==> src/rtl/instr_fetch_unit.sv <==
// Instruction fetch unit: issues imem reads at the fetch PC and buffers {pc, instr} for decode.
// Optional IFU_MISALIGN_TRAP_EN: misaligned redirect targets raise a sticky fault and halt fetch.
module instr_fetch_unit #(
  parameter logic [31:0] RESET_PC   = 32'h0000_0000,
  parameter int          FIFO_DEPTH = 2
) (
  input  logic        clk,
  input  logic        reset,
  input  logic        pc_sel,
  input  logic [31:0] alu_out,
  output logic        imem_req,
  output logic [31:0] imem_addr,
  input  logic        imem_ack,
  input  logic [31:0] imem_rdata,
  output logic        if_valid,
  output logic [31:0] if_pc,
  output logic [31:0] if_instr,
  input  logic        if_ready,
  output logic        misalign_fault
);

  localparam int PTR_W = (FIFO_DEPTH > 1) ? $clog2(FIFO_DEPTH) : 1;
  localparam int CNT_W = $clog2(FIFO_DEPTH + 1);

  typedef enum logic [1:0] {IDLE, BUSY, DROP} state_e;

  state_e             state_q, state_d;
  logic [31:0]        fetch_pc_q, fetch_pc_d;
  logic [31:0]        addr_q, addr_d;
  logic [CNT_W-1:0]   cnt_q, cnt_d, cnt_after;
  logic [PTR_W-1:0]   rd_ptr_q, rd_ptr_d, wr_ptr_q, wr_ptr_d;
  logic [31:0]        buf_pc_q    [FIFO_DEPTH];
  logic [31:0]        buf_instr_q [FIFO_DEPTH];
  logic [31:0]        redirect_pc;
  logic               halt, push, pop, space;

`ifdef IFU_MISALIGN_TRAP_EN
  logic fault_q, fault_d;

  assign redirect_pc = alu_out;

  always_comb begin
    fault_d = fault_q;
    if (pc_sel) fault_d = (alu_out[1:0] != 2'b00);
  end

  always_ff @(posedge clk) begin
    if (reset) fault_q <= 1'b0;
    else       fault_q <= fault_d;
  end

  assign halt           = fault_q;
  assign misalign_fault = fault_q;
`else
  assign redirect_pc    = alu_out & 32'hFFFF_FFFC;
  assign halt           = 1'b0;
  assign misalign_fault = 1'b0;
`endif

  function automatic logic [PTR_W-1:0] ptr_inc(input logic [PTR_W-1:0] p);
    return (p == PTR_W'(FIFO_DEPTH - 1)) ? '0 : p + PTR_W'(1);
  endfunction

  // imem handshake: imem_req and imem_addr are registered and held stable until the
  // cycle imem_ack is seen high; a transfer completes on a posedge with req && ack.
  assign imem_req  = (state_q != IDLE);
  assign imem_addr = addr_q;

  assign push = (state_q == BUSY) && imem_ack && !pc_sel;
  assign pop  = (cnt_q != '0) && if_ready;

  // Space is judged on the occupancy after this edge so a pop frees a slot immediately.
  always_comb begin
    cnt_after = cnt_q + CNT_W'(push) - CNT_W'(pop);
    space     = (cnt_after < CNT_W'(FIFO_DEPTH));
  end

  always_comb begin
    state_d    = state_q;
    fetch_pc_d = fetch_pc_q;
    addr_d     = addr_q;
    if (pc_sel)    fetch_pc_d = redirect_pc;
    else if (push) fetch_pc_d = fetch_pc_q + 32'd4;
    case (state_q)
      IDLE: begin
        if (!pc_sel && space && !halt) begin
          state_d = BUSY;
          addr_d  = fetch_pc_q;
        end
      end
      BUSY: begin
        if (imem_ack) begin
          if (!pc_sel && space && !halt) addr_d  = fetch_pc_d;
          else                           state_d = IDLE;
        end else if (pc_sel) begin
          state_d = DROP;
        end
      end
      DROP: begin
        if (imem_ack) state_d = IDLE;
      end
      default: state_d = IDLE;
    endcase
  end

  always_comb begin
    cnt_d    = cnt_after;
    rd_ptr_d = pop  ? ptr_inc(rd_ptr_q) : rd_ptr_q;
    wr_ptr_d = push ? ptr_inc(wr_ptr_q) : wr_ptr_q;
    if (pc_sel) begin
      cnt_d    = '0;
      rd_ptr_d = '0;
      wr_ptr_d = '0;
    end
  end

  always_ff @(posedge clk) begin
    if (reset) begin
      state_q    <= IDLE;
      fetch_pc_q <= RESET_PC;
      addr_q     <= RESET_PC;
      cnt_q      <= '0;
      rd_ptr_q   <= '0;
      wr_ptr_q   <= '0;
    end else begin
      state_q    <= state_d;
      fetch_pc_q <= fetch_pc_d;
      addr_q     <= addr_d;
      cnt_q      <= cnt_d;
      rd_ptr_q   <= rd_ptr_d;
      wr_ptr_q   <= wr_ptr_d;
    end
  end

  always_ff @(posedge clk) begin
    if (push) begin
      buf_pc_q[wr_ptr_q]    <= addr_q;
      buf_instr_q[wr_ptr_q] <= imem_rdata;
    end
  end

  assign if_valid = (cnt_q != '0);
  assign if_pc    = if_valid ? buf_pc_q[rd_ptr_q]    : 32'h0;
  assign if_instr = if_valid ? buf_instr_q[rd_ptr_q] : 32'h0;

endmodule

==> config.mk <==
export PLATFORM = ihp-sg13g2
export DESIGN_NAME = instr_fetch_unit
export DESIGN_NICKNAME = d
export VERILOG_FILES = /design/src/rtl/instr_fetch_unit.sv
export SDC_FILE = /design/constraint.sdc
export NUM_CORES = 1
export LEC_CHECK = 0
export ABC_CLOCK_PERIOD_IN_PS = 1500
export BUFFER_PORTS_ARGS = -buffer_cell sg13g2_buf_4
export CAP_MARGIN = 20
export CORE_ASPECT_RATIO = 2
export CORE_MARGIN = 25
export CORE_UTILIZATION = 51
export DETAILED_ROUTE_END_ITERATION = 12
export PLACE_DENSITY = 0.75
export RECOVER_POWER = 25
export SLEW_MARGIN = 20
export SYNTH_ARGS = -nofsm -noshare
export SYNTH_HDL_FRONTEND = slang
export SYNTH_SLANG_ARGS = --single-unit
==> constraint.sdc <==
create_clock -name clk -period 1.5 [get_ports clk]
set_input_delay 0.075 -clock clk [delete_from_list [all_inputs] [get_ports clk]]
set_output_delay 0.075 -clock clk [all_outputs]
set_load 0.02 [all_outputs]
---- Word level (Yosys, flattened, before mapping) ----
Memory sizes are Yosys's and may differ from the RTL's. A register that Yosys moved wholly into a read port is not among the register bits.
Cells that the tools add are included.
W data, S select, Z words.
word-level totals
  output and inout port bits .............. 99
  logic and storage cells ................. 56
  flip-flop bits (word level) ............. 70
  input bits .............................. 69
  memories ................................ 2
  memory bits (writable) .................. 128
cells by class
  equality and inequality tests ........... 8
  $add $sub $neg .......................... 5
  reductions and logical operators ........ 12
  magnitude comparators ................... 1
  muxes and demuxes ....................... 22
memories
  memory       depth  bits a word  rd ports  clocked after Yosys merged registers in  wr ports  RTL line  source
  buf_instr_q  2      32           1         1                                        1         33        logic [31:0] buf_instr_q [FIFO_DEPTH];
  buf_pc_q     2      32           1         1                                        1         32        logic [31:0] buf_pc_q [FIFO_DEPTH];
operators with widths
  kind                     number
  $mux W32                 7
  $pmux W32 S2             1
  $add A32 B3 Y32 const B  1
  $mux W2                  5
  $mux W1                  8
  $reduce_and A4 Y1        2
  $ne A2 B2 Y1 const B     3
  $ne A3 B3 Y1 const B     2
  $pmux W2 S3              1
  $reduce_bool A2 Y1       3
  $logic_and A1 B1 Y1      4
  $add A1 B1 Y1 const B    2
  $add A2 B1 Y2            1
  $eq A2 B1 Y1 const B     1
  $eq A2 B2 Y1 const B     1
  $logic_not A2 Y1         1
  $lt A2 B2 Y1 const B     1
  $ne A2 B1 Y1 const B     1
  $reduce_or A2 Y1         1
  $sub A2 B1 Y2            1
  $logic_not A1 Y1         1

---- Longest topological paths before layout ----
Gate-level depths: netlist of run 1.
  depth in word-level cells ............... 10
  mapped depth ............................ 10
  depth with buffers taken out ............ 6

---- Least setup slack after synthesis of run 1 ----
No wires, ideal clock.
  kind .................................... register to register
  from .................................... register state_q[1]
  to ...................................... register fetch_pc_q[22]
  setup time .............................. 0.128 ns
  clock period less this slack ............ 1.459 ns
  arrival ................................. 1.332 ns
  path slack .............................. 0.041 ns
  path buffers ............................ 2
  cell stages (with the launch flop) ...... 9
  required time ........................... 1.372 ns
  cell sequence ........................... dfrbpq_1 > buf_8 > nand3b_1 > buf_4 > nor4_2 > nand4_1 > o21ai_1 > nor2b_2 > a21oi_2
between the ends
  word-level cells in the longest chain between the ends .. 5
RTL lines
  item                              RTL line  source
  from (decl)                       27        state_e state_q, state_d;
  from (signal assigned)            126       state_q <= state_d;
  $eq A2 B1 Y1                      69        assign push = (state_q == BUSY) && imem_ack && !pc_sel;
  $logic_and A1 B1 Y1 (2 in a row)  69
  $mux W32                          83        else if (push) fetch_pc_d = fetch_pc_q + 32'd4;
  $mux W32                          82        if (pc_sel) fetch_pc_d = redirect_pc;
  to (signal assigned)              127       fetch_pc_q <= fetch_pc_d;
  to (decl)                         28        logic [31:0] fetch_pc_q, fetch_pc_d;
Every way passes these cells.
A chain may end at the register's enable or synchronous reset.

---- Worst setup path in the final report of run 1 ----
  from .................................... register state_q[1]
  to ...................................... register addr_q[24], in the netlist imem_addr[24]
between the ends
  word-level cells in the longest chain between the ends .. 9
  elaborated cells between the ends (all ways) .. 18
  classes of those cells .................. 2 x add/sub; 1 x order compare; 4 x eq/ne; 5 x mux; 6 x reduce/logical
RTL lines
  item                                                           RTL line  source
  $eq A2 B1 Y1                                                   69, 84
  $logic_and A1 B1 Y1 (2 in a row)                               69
  $add A2 B1 Y2                                                  74        cnt_after = cnt_q + CNT_W'(push) - CNT_W'(pop);
  $sub A2 B1 Y2                                                  74
  $lt A2 B2 Y1                                                   75        space = (cnt_after < CNT_W'(FIFO_DEPTH));
  $logic_and A1 B1 Y1                                            86, 93
  $ne A2 B1 Y1 (no source line) or $ne A2 B2 Y1 (tied branches)  --
  $reduce_and A4 Y1 (no source line)                             --
  to (signal assigned)                                           128       addr_q <= addr_d;
  to (decl)                                                      29        logic [31:0] addr_q, addr_d;
Several ways; a longest one is shown, not always the timed one. The select of a mux whose other input is x is not followed.

==> results.txt, run 1 <==
dpl hpwl - 30300 µm
core area - 34400 µm²
number of global-route vias before repair - 8561
Yosys cell types - 35
setup TNS - 0 ps
FF+latch count, synth - 199
H-tree depth - 5
port buffer count - 164
remaining global-route overflow - 0
CTS tree - built
Crit. End Element - flop
ANT cells - 0
global-route wire length before repair - 59400 µm
Post-Layout Inst Area - 25200 µm²
worst setup path endpoint - imem_addr[24]$_SDFFE_PP0P_
fin crit share - 98.3%
proportion of layout cells with a drive suffix above 1 - 16.8%
Total GRT Usage - 9.12%
Die Footprint - 57600 µm²
status - complete, but fails checks
RSZ-0062 raised after global routing - true
Root Driver - buf_8
Max Clk Rate - 678 MHz
most numerous cell in the Yosys netlist - dfrbpq_1
Max Cap Viol - 0
largest net degree at the start of global routing - 17
Syn Area/Cell - 18.3 µm²
IO Count - 168
antenna violations before repair - 0
FF-to-FF Start - state_q[1]$_SDFFE_PP0P_
Final Hold Vio Count - 0
leak pwr - 770 nW
Placement Cell Area - 22400 µm²
clock tree buffer depth - 3
Reg area - 9750 µm²
Synth Flop Type - dfrbpq_1
Final ANT Viol Nets - 0
max-fanout violation count - 1
non-filler cells, final - 1557
CTS buffer count - 49
Yosys top cell by area - dfrbpq_1
peak supply drop - 8.75 mV
final setup vio count - 0
# DRC - 0
Pre-Repair DR Iteration Count - 4
nets - 1621
CP Launch Type - flop
DRT iter0 DRCs - 488
Req. time, crit path - 1740 ps
Critical Path Start - state_q[1]$_SDFFE_PP0P_
hold_ws - 39.3 ps
Syn-to-layout area delta - 40.5%
top cells by area, synth - dfrbpq_1 54%, mux2_1 13%, a21oi_1 6.1%, nand2_1 4.3%, nand2b_1 3.7%
Seq/Total Area, Yosys - 54.3%
Tap Count - 0
Yosys top cell area share - 54.3%
Avg WL per Cell - 25.3 µm
max-slew violation count - 0
Initial Util - 52.1%
fin crit period - 1470 ps
Die Height - 315 µm
CP arrival - 1710 ps
skew final - 11.1 ps
failing checks - max-fanout violations
hold crit path type - in2reg
Die Wd - 183 µm
Cells after DPL - 1415
Post-Syn Area - 17900 µm²
vias post-DR - 8497
power per cell area - 548 nW/µm²
area of the multi-input gates - 7560 µm²
critical path class - reg2reg
final wirelength - 39400 µm
Mapped Cells - 981
vias per inst - 5.46
standard-cell rows - 69
Max FO, Critical Path - 8
actual slew at the worst max-slew pin - 267 ps
Skew-Pair Late Insertion Delay - 380 ps
R2R depth - 9
Reg-to-Reg End - imem_addr[24]$_SDFFE_PP0P_
fillers - 1497
CTS Sinks - 199
CTS clk-pin slew, worst paths - 30 ps
r2r setup slk - 30 ps
yosys warns - 1
Rel. slew slack - 89.4%
top post-synthesis cells by count - 199 x dfrbpq_1, 131 x mux2_1, 121 x a21oi_1, 107 x nand2_1, 73 x nand2b_1
GPL Wtd Cong - 0.557
## cell type report
type                    instances  share of cell area [%]
inverters                      13                   0.281
tie cells                     200                    5.76
clock buffers                  49                    5.96
flip-flops and latches        199                    38.7
multi-input cells             686                    30.0
repair buffers                403                    19.2
clock inverters                 7                   0.151
## metrics by stage
step / setup slack (ps) / utilization, % / power, mW
global placement: -19.0 / 65.1 / 8.94
global route: -69.7 / 73.2 / 14.2
floorplan: 40.6 / - / 8.58
CTS: 4.32 / 72.9 / 13.9
detailed placement: -24.2 / 65.2 / 8.98
finish: 25.6 / 73.2 / 13.8
## sequential cells by signal, indices dropped and copies added (netlist names), named ones only
| signal | count |
|---|---|
| buf_instr_q | 64 |
| buf_pc_q | 64 |
| fetch_pc_q | 32 |
| imem_addr | 32 |
| cnt_q | 2 |
| state_q | 2 |
| rd_ptr_q | 1 |
| wr_ptr_q | 1 |
## metal layers
layer / track usage, % / wire, µm
Metal2: 24.4 / 21500
Metal3: 13.3 / 16600
Metal4: 0.0935 / 1290
Metal5: 0 / 10
## worst max-delay path: stages, from the launching register on
cell and delay (ps):
dfrbpq_1 170, nand3b_1 130, buf_4 110, nor4_2 210, buf_8 150, buf_8 80
nand4_1 130, nor3_1 120, o21ai_1 120, a21oi_1 110
## logic make-up (layout without fill, tap and decap cells)
kind of cell | count (synthesis) | count (layout) | synth area share [%]
buf+inv | 94 | 472 | 4.22
simple gates | 354 | 354 | 17.1
mux | 131 | 131 | 13.2
other cells | 2 | 200 | 0.0809
compound gates | 181 | 181 | 9.44
xor+xnor | 20 | 20 | 1.62
flops | 199 | 199 | 54.3
## timing repair
item                       in CTS  in global routing
pin swaps                       1                 27
setup buffers                   1                 21
hold buffers                   64                  0
hold endpoints to repair      108                  0
resized for setup              18                 40
setup endpoints to repair      57                 80
## how the worst min path moves through the flow
stage	from	end	slack, ps	cells after the start
5_1_grt	pc_sel	state_q[0]$_SDFFE_PP0P_	40	3
4_1_cts	pc_sel	state_q[0]$_SDFFE_PP0P_	20	3
6_report	pc_sel	state_q[0]$_SDFFE_PP0P_	40	3
3_5_place_dp	reset	fetch_pc_q[8]$_SDFF_PP0_	230	2
2_1_floorplan	alu_out[20]	fetch_pc_q[20]$_SDFF_PP0_	180	2
3_3_place_gp	reset	fetch_pc_q[8]$_SDFF_PP0_	220	2
## where the power goes
part	switching (mW)	internal (mW)
combinational	0.505	0.577
sequential	0.189	7.77
clock	1.61	3.18
total	2.30	11.5
## layout by cell type (no fill, tap or decap), types with 3 or more instances in the layout
cell type and instances:
tiehi 199, dfrbpq_1 198, buf_4 151, buf_1 149, mux2_1 131, a21oi_1 117
nand2_1 107, nand2b_1 72, dlygate4sd3_1 64, nor2_1 60, o21ai_1 45, buf_8 45
buf_2 27, nand3_1 21, inv_1 20, nor3_1 20, nand4_1 16, buf_16 16
xnor2_1 15, and2_1 15, nor4_2 8, a22oi_1 6, a21oi_2 5, nor3_2 5
xor2_1 5, or4_1 5, and3_1 4, nand3b_1 4, a21o_1 4, nor4_1 4
a221oi_1 4, nor2b_1 3
Power figures use the tool's default switching activity.
==> run 2: changes to the inputs <==
Settings changed: ABC_CLOCK_PERIOD_IN_PS 1500 to 1800, CORE_ASPECT_RATIO 2 to unset, CORE_UTILIZATION 51 to 58, PLACE_DENSITY 0.75 to 0.8.
Clock period 1.5 ns to 1.8 ns, I/O delays scaled along.
==> run 2 against run 1 <==
Net effect: the run still ends with max-fanout violations unresolved; maximum frequency shrank 15%; design area shrank 3.7%; cell count shrank 3.5%.
==> results.txt, run 2 (same netlist as run 1, synthesis figures left out) <==
routed length on Metal2 - 22400 µm (+4.0%)
Max stage delay on crit path - 220 ps (about the same)
GPL Wtd Cong - 0.554 (-0.41%)
antenna violations before repair - 0 (unchanged)
Top Registers - buf_instr_q (64), buf_pc_q (64)
IO Count - 168 (unchanged)
Core Util, Final - 79.7% (+6.5 points)
status - complete, but fails checks
worst-path cell chain - nand3b_1 > nor4_1 > nor4_1 > nor4_1 > buf_1 > buf_2 > nand4_1 > o21ai_1
Max Cap Viol - 0 (unchanged)
Pre-Repair DR Iteration Count - 5 (+1)
clock tree buffer depth - 3 (unchanged)
Max Clk Rate - 576 MHz (-15%)
fin crit period - 1740 ps (+262 ps)
CTS Sinks - 199 (unchanged)
CTS buffer count - 49 (unchanged)
Initial Util - 58.9% (+6.8 points)
most used cell, CP - nor4_1
FF-to-FF Start - state_q[0]$_SDFFE_PP0P_
WP buf/inv - 2 (-1)
power per cell area - 475 nW/µm² (-13%)
vias per inst - 5.65 (+3.5%)
vias post-DR - 8483 (-0.16%)
area of the multi-input gates - 7420 µm² (-1.8%)
Power Total - 11.5 mW (-17%)
Metal4 wire length - 1340 µm (+3.2%)
Root Driver - buf_8
Tap Count - 0 (unchanged)
CTS tree - built
Crit. End Element - flop
Die Height - 226 µm (-28%)
max-slew violation count - 0 (unchanged)
final setup vio count - 0 (unchanged)
core area - 30500 µm² (-12%)
max-fanout violation count - 1 (unchanged)
Rel. slew slack - 83.9% (-5.4 points)
critical path class - reg2reg
port buffer count - 164 (unchanged)
Final Hold Vio Count - 0 (unchanged)
Skew-Pair Late Insertion Delay - 380 ps (about the same)
remaining global-route overflow - 0 (unchanged)
CP Launch Type - flop
failing checks - max-fanout violations
global-route wire length before repair - 61700 µm (+3.9%)
hold_ws - 54.1 ps (+14.8 ps)
leak pwr - 577 nW (-25%)
actual slew at the worst max-slew pin - 403 ps (+136 ps)
Req. time, crit path - 2030 ps (+290 ps)
Max FO, Critical Path - 8 (unchanged)
nets - 1566 (-3.4%)
final wirelength - 40400 µm (+2.5%)
DRT iter0 DRCs - 449 (-8.0%)
# DRC - 0 (unchanged)
WL Metal3 - 16700 µm (+0.57%)
fin crit share - 96.5% (-1.8 points)
Avg WL per Cell - 26.9 µm (+6.3%)
CP arrival - 1970 ps (+260 ps)
Top delay family on crit path - simple AND/OR/NAND/NOR gates
CTS clk-pin slew, worst paths - 30 ps (about the same)
fillers - 1173 (-22%)
proportion of layout cells with a drive suffix above 1 - 13.1% (-3.7 points)
most frequent cells in the layout - 199 x dfrbpq_1, 199 x tiehi, 141 x buf_1, 131 x mux2_1, 126 x buf_4
Final ANT Viol Nets - 0 (unchanged)
Worst path slowest cell - dfrbpq_1
ANT cells - 0 (unchanged)
setup ws final - 63.8 ps (+38.1 ps)
Die Footprint - 51000 µm² (-11%)
dpl hpwl - 29200 µm (-3.7%)
Syn-to-layout area delta - 35.3%
Die Wd - 226 µm (+24%)
Critical Path Start - state_q[0]$_SDFFE_PP0P_
number of global-route vias before repair - 8631 (+0.82%)
hold crit path type - in2reg
H-tree depth - 5 (unchanged)
Reg area - 9750 µm² (about the same)
pre-CTS WS - 114 ps (+138 ps)
setup TNS - 0 ps (unchanged)
peak supply drop - 6.85 mV (-22%)
skew final - 22.3 ps (+11.2 ps)
largest net degree at the start of global routing - 17 (unchanged)
Total GRT Usage - 10.4% (+1.3 points)
standard-cell rows - 46 (-33%)
Hold Startpoint - pc_sel
[run 2: final timing paths]
path	cells after the start	end	slack [ps]
max	8	imem_addr[17]$_SDFFE_PP0P_	60
min	3	wr_ptr_q$_SDFFE_PP0P_	50
max reg2reg	8	imem_addr[17]$_SDFFE_PP0P_	60
min reg2reg	1	fetch_pc_q[1]$_SDFF_PP0_	280
[run 2: report_power, final]
part / internal, mW / total, mW / switching (mW)
clock network: 2.65 / 4.02 / 1.37
logic: 0.446 / 0.867 / 0.421
registers: 6.48 / 6.65 / 0.172
total: 9.57 / 11.5 / 1.96
[run 2: metal layers]
layer | global-route usage [%] | vias to the layer above | part of all wire [%]
Metal1 | - | 4380 | -
Metal2 | 27.5 | 3885 | 55
Metal3 | 15.2 | 216 | 41
Metal4 | 0.420 | 2 | 3.3
Metal5 | 0 | - | 0.0049
[run 2: layout make-up]
type	instances	area share (%)
clock buffers	49	6.19
multi-input cells	686	30.5
tie cells	200	5.98
repair buffers	348	16.7
clock inverters	7	0.157
inverters	13	0.291
flip-flops and latches	199	40.1
[run 2: worst min-delay path, delay by kind of cell]
family	cells	cell delay [ps]
simple gates	2	210
buf+inv	1	90
[run 2: metrics by stage]
step / std cells / cell area [µm²]
after global routing: 1502 / 24300
after floorplan: 1179 / 19400
after detailed placement: 1378 / 22000
after global placement: 1378 / 22000
after CTS: 1496 / 24500
final: 1502 / 24300
[run 2: repair_timing]
item	CTS	global route
endpoints found under the setup margin	0	21
setup buffers	0	5
resized for setup	0	2
hold buffers	62	1
hold endpoints to repair	98	4
